### src/rtl/uart8.sv
// uart8: 8N1 UART (8 data bits, no parity, 1 stop bit, LSB first, line idles high).
// The receiver and transmitter run independently on one clock. The receiver samples
// on a free-running 16x baud tick. The transmitter times each bit directly in clocks.
// Optional build macro: UART8_RX_SYNC_EN passes rx through a 2-flop synchronizer
// (reset to 1) before the receiver. This adds 2 clks of latency to every rx decision.
// Ports:
//   clk, resetN         system clock (rising edge), asynchronous active-low reset
//   rxEn, rx            receiver enable, serial input
//   rxBusy/rxDone/rxErr receive in progress, 1-clk byte-valid pulse, framing error
//   out[7:0]            last correctly received byte
//   txEn, txStart, in   transmitter enable, send request, byte to send
//   txBusy/txDone, tx   transmit in progress, 1-clk end-of-frame pulse, serial output
module uart8 #(
    parameter int unsigned CLOCK_RATE = 12000000,
    parameter int unsigned BAUD_RATE  = 9600
) (
    input  logic       clk,
    input  logic       resetN,
    input  logic       rxEn,
    input  logic       rx,
    output logic       rxBusy,
    output logic       rxDone,
    output logic       rxErr,
    output logic [7:0] out,
    input  logic       txEn,
    input  logic       txStart,
    input  logic [7:0] in,
    output logic       txBusy,
    output logic       txDone,
    output logic       tx
);

    localparam int unsigned RX_DIV = CLOCK_RATE / (BAUD_RATE * 16);
    localparam int unsigned TX_DIV = CLOCK_RATE / BAUD_RATE;
    localparam int unsigned RXDW   = $clog2(RX_DIV + 1);
    localparam int unsigned TXDW   = $clog2(TX_DIV + 1);

    typedef enum logic [1:0] {RX_IDLE, RX_START, RX_DATA, RX_STOP} rx_state_t;
    typedef enum logic [1:0] {TX_IDLE, TX_START, TX_DATA, TX_STOP} tx_state_t;

    // Free-running 16x oversampling tick
    logic [RXDW-1:0] div_cnt;
    logic            tick_c;

    assign tick_c = (div_cnt == RXDW'(RX_DIV - 1));

    always_ff @(posedge clk or negedge resetN) begin
        if (!resetN)     div_cnt <= '0;
        else if (tick_c) div_cnt <= '0;
        else             div_cnt <= div_cnt + RXDW'(1);
    end

    // Receiver input, optionally synchronized
    logic rx_s;
`ifdef UART8_RX_SYNC_EN
    logic [1:0] rx_sync;
    always_ff @(posedge clk or negedge resetN) begin
        if (!resetN) rx_sync <= 2'b11;
        else         rx_sync <= {rx_sync[0], rx};
    end
    assign rx_s = rx_sync[1];
`else
    assign rx_s = rx;
`endif

    // Receiver state and datapath registers
    rx_state_t  rx_state, rx_state_n;
    logic [3:0] rx_tcnt, rx_tcnt_n;
    logic [2:0] rx_bcnt, rx_bcnt_n;
    logic [7:0] rx_shift, rx_shift_n;
    logic       rx_busy_n, rx_done_n, rx_err_n;
    logic [7:0] out_n;

    always_ff @(posedge clk or negedge resetN) begin
        if (!resetN) begin
            rx_state <= RX_IDLE;
            rx_tcnt  <= '0;
            rx_bcnt  <= '0;
            rx_shift <= '0;
            rxBusy   <= 1'b0;
            rxDone   <= 1'b0;
            rxErr    <= 1'b0;
            out      <= 8'h00;
        end else begin
            rx_state <= rx_state_n;
            rx_tcnt  <= rx_tcnt_n;
            rx_bcnt  <= rx_bcnt_n;
            rx_shift <= rx_shift_n;
            rxBusy   <= rx_busy_n;
            rxDone   <= rx_done_n;
            rxErr    <= rx_err_n;
            out      <= out_n;
        end
    end

    // Receiver next state: sample mid start bit, then every 16 ticks
    always_comb begin
        rx_state_n = rx_state;
        rx_tcnt_n  = rx_tcnt;
        rx_bcnt_n  = rx_bcnt;
        rx_shift_n = rx_shift;
        rx_busy_n  = rxBusy;
        rx_done_n  = 1'b0;
        rx_err_n   = rxErr;
        out_n      = out;
        case (rx_state)
            RX_IDLE: begin
                if (rxEn && !rx_s && tick_c) begin
                    rx_state_n = RX_START;
                    rx_busy_n  = 1'b1;
                    rx_err_n   = 1'b0;
                    rx_tcnt_n  = '0;
                end
            end
            RX_START: begin
                if (tick_c) begin
                    if (rx_tcnt == 4'd7) begin
                        rx_tcnt_n = '0;
                        rx_bcnt_n = '0;
                        if (!rx_s) begin
                            rx_state_n = RX_DATA;
                        end else begin
                            rx_state_n = RX_IDLE;
                            rx_busy_n  = 1'b0;
                        end
                    end else begin
                        rx_tcnt_n = rx_tcnt + 4'd1;
                    end
                end
            end
            RX_DATA: begin
                if (tick_c) begin
                    rx_tcnt_n = rx_tcnt + 4'd1;
                    if (rx_tcnt == 4'd15) begin
                        rx_shift_n = {rx_s, rx_shift[7:1]};
                        rx_bcnt_n  = rx_bcnt + 3'd1;
                        if (rx_bcnt == 3'd7) rx_state_n = RX_STOP;
                    end
                end
            end
            RX_STOP: begin
                if (tick_c) begin
                    rx_tcnt_n = rx_tcnt + 4'd1;
                    if (rx_tcnt == 4'd15) begin
                        if (rx_s) begin
                            out_n     = rx_shift;
                            rx_done_n = 1'b1;
                        end else begin
                            rx_err_n  = 1'b1;
                        end
                        rx_state_n = RX_IDLE;
                        rx_busy_n  = 1'b0;
                    end
                end
            end
            default: rx_state_n = RX_IDLE;
        endcase
        // Disabling the receiver abandons any frame in progress
        if (!rxEn && (rx_state != RX_IDLE)) begin
            rx_state_n = RX_IDLE;
            rx_busy_n  = 1'b0;
            rx_done_n  = 1'b0;
            rx_err_n   = rxErr;
            out_n      = out;
        end
    end

    // Transmitter state and datapath registers
    tx_state_t       tx_state, tx_state_n;
    logic [TXDW-1:0] tx_cnt, tx_cnt_n;
    logic [2:0]      tx_bcnt, tx_bcnt_n;
    logic [7:0]      tx_shift, tx_shift_n;
    logic            tx_n, tx_busy_n, tx_done_n;
    logic            bit_end_c;

    assign bit_end_c = (tx_cnt == TXDW'(TX_DIV - 1));

    always_ff @(posedge clk or negedge resetN) begin
        if (!resetN) begin
            tx_state <= TX_IDLE;
            tx_cnt   <= '0;
            tx_bcnt  <= '0;
            tx_shift <= '0;
            tx       <= 1'b1;
            txBusy   <= 1'b0;
            txDone   <= 1'b0;
        end else begin
            tx_state <= tx_state_n;
            tx_cnt   <= tx_cnt_n;
            tx_bcnt  <= tx_bcnt_n;
            tx_shift <= tx_shift_n;
            tx       <= tx_n;
            txBusy   <= tx_busy_n;
            txDone   <= tx_done_n;
        end
    end

    // Transmitter next state: the start bit begins on the accepting clock
    always_comb begin
        tx_state_n = tx_state;
        tx_cnt_n   = tx_cnt;
        tx_bcnt_n  = tx_bcnt;
        tx_shift_n = tx_shift;
        tx_n       = tx;
        tx_busy_n  = txBusy;
        tx_done_n  = 1'b0;
        if (tx_state == TX_IDLE) begin
            if (txEn && txStart) begin
                tx_state_n = TX_START;
                tx_shift_n = in;
                tx_n       = 1'b0;
                tx_busy_n  = 1'b1;
                tx_cnt_n   = '0;
            end
        end else if (!bit_end_c) begin
            tx_cnt_n = tx_cnt + TXDW'(1);
        end else begin
            tx_cnt_n = '0;
            case (tx_state)
                TX_START: begin
                    tx_n       = tx_shift[0];
                    tx_shift_n = {1'b0, tx_shift[7:1]};
                    tx_bcnt_n  = '0;
                    tx_state_n = TX_DATA;
                end
                TX_DATA: begin
                    if (tx_bcnt == 3'd7) begin
                        tx_n       = 1'b1;
                        tx_state_n = TX_STOP;
                    end else begin
                        tx_n       = tx_shift[0];
                        tx_shift_n = {1'b0, tx_shift[7:1]};
                        tx_bcnt_n  = tx_bcnt + 3'd1;
                    end
                end
                TX_STOP: begin
                    tx_state_n = TX_IDLE;
                    tx_busy_n  = 1'b0;
                    tx_done_n  = 1'b1;
                end
                default: tx_state_n = TX_IDLE;
            endcase
        end
    end

endmodule

### config.mk
export PLATFORM = asap7
export DESIGN_NAME = uart8
export DESIGN_NICKNAME = d
export VERILOG_FILES = /design/src/rtl/uart8.sv
export SDC_FILE = /design/constraint.sdc
export NUM_CORES = 1
export LEC_CHECK = 0
export ABC_AREA = 1
export BUFFER_PORTS_ARGS = -buffer_cell BUFx2_ASAP7_75t_R
export CORE_ASPECT_RATIO = 2
export CORE_UTILIZATION = 37
export CORNER = BC
export DETAILED_ROUTE_END_ITERATION = 6
export MAX_ROUTING_LAYER = M5
export SYNTH_ARGS = -nofsm -noshare
export SYNTH_HDL_FRONTEND = slang
export SYNTH_SLANG_ARGS = --single-unit
### constraint.sdc
# times in ps, capacitances in fF
create_clock -name clk -period 340 [get_ports clk]
set_input_delay 34 -clock clk [delete_from_list [all_inputs] [get_ports clk]]
set_output_delay 34 -clock clk [all_outputs]
set_load 5 [all_outputs]
==> flow_summary.toml, run 1 <==
[run_status]
outcome = "finished, final reports clean"

[drt]
vias = 3379
firstDrtPassIters = 3
drt-initial-drc-count = 54
viasPerCell = 5.45
wl_per_cell_um = 1.54
drc = 0
antenna_left = 0
wirelength_um = 953

[synthesis]
synth-seq-cells = 62
synth_ff_type = "DFFASRHQNx1"
syn_avg_cell_area_sq_um = 0.132
yosysWarnings = 1
synth_top_area_cell = "DFFASRHQNx1"
synth_cell_types = 30
yosys-top-cells-area = "DFFASRHQNx1, NOR2x1, AO21x1"
ys_async_sr_fraction = 1.00
synth_seq_area_share = 0.442
syn_area_sq_um = 53.1
netlist_instances = 401
synth_top_area_frac = 0.442

[min_path]
holdCritStartpoint = "rx"
hold_class = "primary input to flop"

[sta]
slew_headroom = 0.656
fmax_ghz = 3.81
finalHoldViolations = 0
setup_violations = 0
tightest_slew_ps = 110
finalCritPeriodShare = 0.772
fin_crit_ps = 263
fin_worst_skew_ps = 3.12
timing.setup.tns_ps = 0
rsz0062_at_grt = "no"
maxSlewViolCount = 0

[setup_path]
path_class = "flop to flop"
critPathMaxFanout = 17
cp-start-kind = "flop"
reg2reg_from = "tx_state[0]"
worstPathArrival_ps = 296
critPathRequiredTime_ps = 374
cp-end-kind = "flop"
setup.worst_path.start = "tx_state[0]"

[cts]
ctsHoldBuffers = 1
cts_buffers = 9
post-cts-setup-buffers = 0
cts_tree = "done"
htree_levels = 3
clock_tree.root_cell = "BUFx4"
clock-sinks = 62
ctsResizeCount = 0
max-clock-path-buffers = 2
clk_latency_ps = 47
clk_pin_slew_ps = 17

[final_layout]
mostFrequentLayoutCells = "INVx1, DFFASRHQNx1, TIEHIx1"
area_delta_synth_final_pct = 17.5
n_antenna_cell = 0
drive_above_1_share = 0.153
final_area_sq_um = 62.4
nNetsFinal = 505
final_common_cell = "INVx1"

[placement]
place_hpwl_um = 749
routabilityCongestion = 0.633
placed_cell_area_sq_um = 60.5
io_buffers = 27

[floorplanning]
die_y_um = 18.9
top_level_ports = 28
num_rows = 62
coreArea_sq_um = 141
fp.dieW_um = 10.5
dieArea_sq_um = 198
initial_utilization = 0.377

[global_routing]
grt_usage = 0.0820
grt_start_max_net_pins = 43
grt_pass1_wl_mm = 1.61
grt_pass1_vias = 3399
grt_overflow = 0

[job]
maxCapViolCount = 0

[pwr]
p_per_area_nw_per_um2 = 12900
total_power_mw = 0.804
p_leak_nw = 30.2
peakVddDrop_mv = 3.50
-- per-stage QoR --
step / util / hold WS (ps) / cells / setup slack (ps)
global route: 0.443 / 1.57 / 620 / 67.5
global placement: 0.429 / 38.4 / 603 / 88.9
CTS: 0.443 / 1.39 / 620 / 80.1
detailed placement: 0.429 / 39.1 / 603 / 82.5
finish: 0.443 / 2.91 / 620 / 77.5
floorplan: - / 8.21 / 462 / 141
-- Yosys cell counts, types with 5 or more instances --
| master | number |
|---|---|
| AOI21x1 | 6 |
| AO21x1 | 47 |
| NAND3x1 | 13 |
| BUFx2 | 6 |
| AND2x2 | 8 |
| AND3x1 | 25 |
| DFFASRHQNx1 | 62 |
| NOR2x1 | 55 |
| XOR2x2 | 5 |
| NAND2x1 | 41 |
| INVx1 | 75 |
| OA21x2 | 6 |
| OAI21x1 | 21 |
-- worst paths after layout --
check,to,slack [ps],cells after the start
max,tx_shift[5],77,8
min,rx_shift[7],3,2
max reg2reg,tx_shift[5],77,8
min reg2reg,div_cnt[0],38,0
max in group asynchronous,rx_shift[3],256,3
min in group asynchronous,tx_cnt[2],5,2
-- kinds of logic (layout without fill, tap and decap cells) --
logic type | Yosys count | count (layout) | synth area share
other | 1 | 62 | 0.000823
AO/OA/AOI/OAI | 86 | 86 | 0.163
flip-flops | 62 | 62 | 0.442
XOR/XNOR | 8 | 8 | 0.0241
AND/OR/NAND/NOR | 156 | 156 | 0.286
buffers and inverters | 88 | 122 | 0.0834
-- area by class of cell --
type | count | area, sq um
Clock buffer | 11 | 1.39
Clock inverter | 5 | 0.467
Fill cell | 736 | 78.6
Inverter | 77 | 3.44
Multi-Input combinational cell | 250 | 25.2
Sequential cell | 62 | 23.5
Tap cell | 124 | 3.62
Tie cell | 62 | 2.71
Timing Repair Buffer | 29 | 2.13
-- report_power, final --
part           leakage [nW]  switching [mW]  total (mW)  internal, mW
combinational          21.9           0.178       0.284         0.107
sequential             6.76          0.0439       0.291         0.247
clock                  1.50           0.116       0.229         0.113
total                  30.2           0.337       0.804         0.467
-- registers in the layout, indices dropped and copies added (netlist names) --
| signal | count |
|---|---|
| txDone | 1 |
| out | 8 |
| div_cnt | 7 |
| rx_state | 2 |
| tx_cnt | 11 |
| rxErr | 1 |
| rx_shift | 8 |
| rxBusy | 1 |
| rx_tcnt | 4 |
| rxDone | 1 |
| tx_state | 2 |
| txBusy | 1 |
| tx_bcnt | 3 |
| tx | 1 |
| rx_bcnt | 3 |
| tx_shift | 8 |
-- worst max-delay path, cell delays in order (launching register included) --
cell         delay, ps
DFFASRHQNx1         72
AND2x4              33
INVx4               16
AOI21x1             25
INVx3               16
NAND2x1             15
AOI21x1             40
NAND3x1             14
NAND2x1             11
-- per-layer routing --
metal  vias to the layer above  wire [um]  GRT usage  part of all wire
M1                        1378          -          -                 -
M2                        1866        309      0.113              0.32
M3                         102        573      0.151              0.60
M4                          33         36     0.0140             0.038
M5                           0         34     0.0232             0.036
M6                           0          0          -                 0
M7                           -          0          -                 0
Note: power is estimated with default switching activity, not from simulation.
==> inputs of run 2 (changes only) <==
Settings changed: ABC_AREA 1 to 0.
Clock period 340 ps to 257 ps, I/O delays scaled along.
==> flow_summary.toml, run 2 <==
[cts]
ctsResizeCount = 0
cts_tree = "done"
ctsHoldBuffers = 4
clk_pin_slew_ps = 16
clock_tree.root_cell = "BUFx4"
cts_buffers = 9
max-clock-path-buffers = 2
clock-sinks = 62
post-cts-setup-buffers = 0
clk_latency_ps = 46
htree_levels = 3

[floorplanning]
fp.dieW_um = 10.1
coreArea_sq_um = 128
dieArea_sq_um = 185
initial_utilization = 0.381
die_y_um = 18.2
top_level_ports = 28
num_rows = 59

[pwr]
peakVddDrop_mv = 6.66
p_per_area_nw_per_um2 = 19400
p_leak_nw = 28.2
total_power_mw = 1.13

[synthesis]
synth_most_common_cell = "DFFASRHQNx1"
yosysWarnings = 1
netlist_instances = 337
synth_cell_types = 32
ys_async_sr_fraction = 1.00
synth_seq_area_share = 0.482
synth_ff_type = "DFFASRHQNx1"
synth_common_cells = "DFFASRHQNx1, INVx1, NAND2x1"
syn_area_sq_um = 48.8
synth_top_area_cell = "DFFASRHQNx1"
syn_avg_cell_area_sq_um = 0.145
yosys-top-cells-area = "DFFASRHQNx1, NAND2x1, OA21x2"
synth_top_area_frac = 0.482
synth-seq-cells = 62

[drt]
viasPerCell = 6.01
dr_wl_m4_um = 48
firstDrtPassIters = 4
antenna_left = 0
drt-initial-drc-count = 51
wl_m2_um = 292
vias = 3331
routed-wl-m3_um = 521
drc = 0
wl_per_cell_um = 1.62
wirelength_um = 896

[final_layout]
mostFrequentLayoutCells = "DFFASRHQNx1, TIEHIx1, INVx1"
drive_above_1_share = 0.266
largest_reg_flops = 11
area_delta_synth_final_pct = 19.6
nNetsFinal = 445
n_antenna_cell = 0
regMostFlops = "tx_cnt"

[sta]
fin_worst_skew_ps = 2.77
fin_crit_ps = 226
finalCritPeriodShare = 0.877
fmax_ghz = 4.43
rsz0062_at_grt = "no"
fin_hold_ws_ps = 4.78
timing.setup.tns_ps = 0
finalHoldViolations = 0
maxSlewViolCount = 0
setup_violations = 0
tightest_slew_ps = 134
slew_headroom = 0.581

[setup_path]
worstPathArrival_ps = 258
timing.rr.end = "out[0]"
reg2reg_depth = 5
r2r_setup_slack_ps = 31
critPathRequiredTime_ps = 290
reg2reg_from = "div_cnt[0]"
cp-start-kind = "flop"
critPathMaxFanout = 9
path_class = "flop to flop"
cp-end-kind = "flop"

[min_path]
hold_class = "primary input to flop"
hold_depth = 3
holdCritStartpoint = "in[7]"
holdPathEnd = "tx_shift[7]"

[global_routing]
grt_pass1_vias = 3285
grt_overflow = 0
grt_start_max_net_pins = 38
grt_pass1_wl_mm = 1.49
grt_usage = 0.0810

[run_status]
outcome = "finished, final reports clean"

[placement]
place_hpwl_um = 654
routabilityCongestion = 0.565
io_buffers = 27

[job]
maxCapViolCount = 0
==> run 2: cell families (layout without fill, tap and decap cells) <==
family | count (synthesis) | in the layout | synth area share
flip-flops | 62 | 62 | 0.482
buffers and inverters | 62 | 100 | 0.0669
other | 1 | 62 | 0.000896
XOR/XNOR | 4 | 4 | 0.0131
AND/OR/NAND/NOR | 111 | 111 | 0.215
AO/OA/AOI/OAI | 97 | 97 | 0.223
==> run 2: final cells by class <==
class | count | area (sq um)
Multi-Input combinational cell | 212 | 22.0
Fill cell | 695 | 69.8
Timing Repair Buffer | 37 | 2.84
Tap cell | 118 | 3.44
Clock inverter | 4 | 0.335
Tie cell | 62 | 2.71
Clock buffer | 12 | 1.50
Inverter | 47 | 2.06
Sequential cell | 62 | 23.5
==> run 2: worst max-delay path by stage <==
| stage | from | endpoint | slack, ps | cells past startpoint |
|---|---|---|---|---|
| finish | div_cnt[0] | out[0] | 31 | 5 |
| floorplan | div_cnt[0] | rx_bcnt[0] | 45 | 7 |
| detailed placement | div_cnt[0] | out[0] | 35 | 5 |
| global placement | div_cnt[0] | out[3] | 37 | 5 |
| CTS | div_cnt[0] | out[0] | 32 | 5 |
| global route | div_cnt[0] | out[0] | 27 | 5 |
==> run 2: routing by layer <==
layer	global-route usage	up-vias	share of wire
M6	-	0	0
M1	-	1293	-
M3	0.143	120	0.58
M4	0.0189	29	0.054
M5	0.0255	0	0.037
M7	-	-	0
M2	0.112	1889	0.33
==> run 2: stage by stage <==
| step | instance area, sq um | utilization | setup slack [ps] | std cells |
|---|---|---|---|---|
| floorplan | 51.5 | - | 45.3 | 398 |
| global placement | 56.2 | 0.439 | 37.2 | 534 |
| detailed placement | 56.2 | 0.439 | 35.2 | 534 |
| CTS | 58.4 | 0.455 | 31.8 | 554 |
| global route | 58.4 | 0.455 | 26.6 | 554 |
| finish | 58.4 | 0.455 | 31.5 | 554 |
==> run 2: critical path, cell delays in order, from the launching register on <==
cell and delay (ps):
DFFASRHQNx1 60, NOR3x1 18, AND5x2 40, AND3x1 26, AND4x1 43, OA21x2 23
==> run 2: power by group <==
| group | leakage (nW) | internal (mW) | switching (mW) |
|---|---|---|---|
| clock network | 1.46 | 0.153 | 0.143 |
| logic | 20.1 | 0.196 | 0.251 |
| registers | 6.71 | 0.338 | 0.0518 |
==> inputs of run 3 (changes only) <==
Settings changed: CORE_ASPECT_RATIO 2 to not set.
==> flow_summary.toml, run 3 (same netlist as run 2, synthesis figures left out) <==
[sta]
setup_violations = 0
timing.setup.tns_ps = 0
finalHoldViolations = 0
tightest_slew_ps = 127
fin_worst_skew_ps = 3.20
fin_hold_ws_ps = 3.56
fmax_ghz = 4.51
fin_crit_ps = 222
slew_headroom = 0.604
finalCritPeriodShare = 0.864
rsz0062_at_grt = "no"
maxSlewViolCount = 0

[placement]
routabilityCongestion = 0.581
placed_cells = 501
io_buffers = 27
place_hpwl_um = 595

[setup_path]
critPathRequiredTime_ps = 289
r2r_setup_slack_ps = 35
worstPathArrival_ps = 254
timing.rr.end = "out[5]"
critPathMaxFanout = 9
reg2reg_depth = 5
path_class = "flop to flop"
cp-end-kind = "flop"
setup.worst_path.start = "div_cnt[0]"
reg2reg_from = "div_cnt[0]"
cp-start-kind = "flop"

[drt]
drc = 0
drt-initial-drc-count = 64
firstDrtPassIters = 4
wl_per_cell_um = 1.61
vias = 3371
antenna_left = 0
viasPerCell = 6.47
wirelength_um = 841

[final_layout]
n_antenna_cell = 0
mostFrequentLayoutCells = "DFFASRHQNx1, TIEHIx1, INVx1"
regMostFlops = "tx_cnt"
nNetsFinal = 446
drive_above_1_share = 0.268
largest_reg_flops = 11
area_delta_synth_final_pct = 17.6
fin_cells = 521

[cts]
ctsHoldBuffers = 4
clk_pin_slew_ps = 17
htree_levels = 3
cts_tree = "done"
post-cts-setup-buffers = 0
ctsResizeCount = 0
cts_buffers = 9
max-clock-path-buffers = 2
clk_latency_ps = 46
clock-sinks = 62
clock_tree.root_cell = "BUFx4"

[floorplanning]
num_rows = 42
top_level_ports = 28
initial_utilization = 0.376
fp.dieW_um = 13.5
coreArea_sq_um = 130
die_y_um = 13.5
dieArea_sq_um = 182

[global_routing]
grt_overflow = 0
grt_start_max_net_pins = 34
grt_pass1_vias = 3080
grt_pass1_wl_mm = 1.43
grt_usage = 0.0791

[run_status]
outcome = "finished, final reports clean"

[min_path]
hold_class = "primary input to asynchronous set/reset pin"

[pwr]
p_per_area_nw_per_um2 = 19500
total_power_mw = 1.12
p_leak_nw = 28.3
peakVddDrop_mv = 5.50

[job]
maxCapViolCount = 0
-- run 3: cell types whose count changed in the layout (fill, tap and decap cells not counted), sizes merged --
cell	delta
BUF	+1
-- run 3: metrics by stage --
step | instance area, sq um | util | setup WS [ps]
2_1_floorplan | 51.5 | - | 45.3
3_3_place_gp | 55.3 | 0.426 | 40.2
3_5_place_dp | 55.3 | 0.426 | 37.5
4_1_cts | 57.4 | 0.442 | 35.2
5_1_grt | 57.4 | 0.442 | 29.1
6_report | 57.4 | 0.442 | 35.0
-- run 3: worst max path at each step --
stage,depth (start not counted),to
2_1_floorplan,7,rx_bcnt[0]
3_3_place_gp,5,out[5]
3_5_place_dp,5,rx_bcnt[2]
4_1_cts,5,out[5]
5_1_grt,5,tx_shift[7]
6_report,5,out[5]
-- run 3: critical path, stage by stage, from the launching register on --
cell	delay (ps)
DFFASRHQNx1	60
NOR3x1	17
AND5x2	39
AND3x1	26
AND4x1	41
OA21x2	23
-- run 3: final cells by class --
type                            instances  area, sq um
Clock inverter                          4        0.350
Fill cell                             685         72.4
Sequential cell                        62         23.5
Timing Repair Buffer                   38         2.93
Clock buffer                           12         1.40
Inverter                               47         2.06
Tap cell                               84         2.45
Multi-Input combinational cell        212         22.0
Tie cell                               62         2.71
-- run 3: power breakdown --
part           total [mW]  switching (mW)  internal (mW)
sequential          0.390          0.0514          0.338
clock               0.283           0.142          0.141
combinational       0.446           0.250          0.196
-- run 3: routing by layer --
| metal | share of wire | routed length, um | vias to the layer above | track usage |
|---|---|---|---|---|
| M1 | - | - | 1295 | - |
| M2 | 0.43 | 364 | 1939 | 0.141 |
| M3 | 0.49 | 411 | 115 | 0.117 |
| M4 | 0.051 | 43 | 22 | 0.0166 |
| M5 | 0.026 | 22 | 0 | 0.0235 |
| M6 | 0 | 0 | 0 | - |
| M7 | 0 | 0 | - | - |
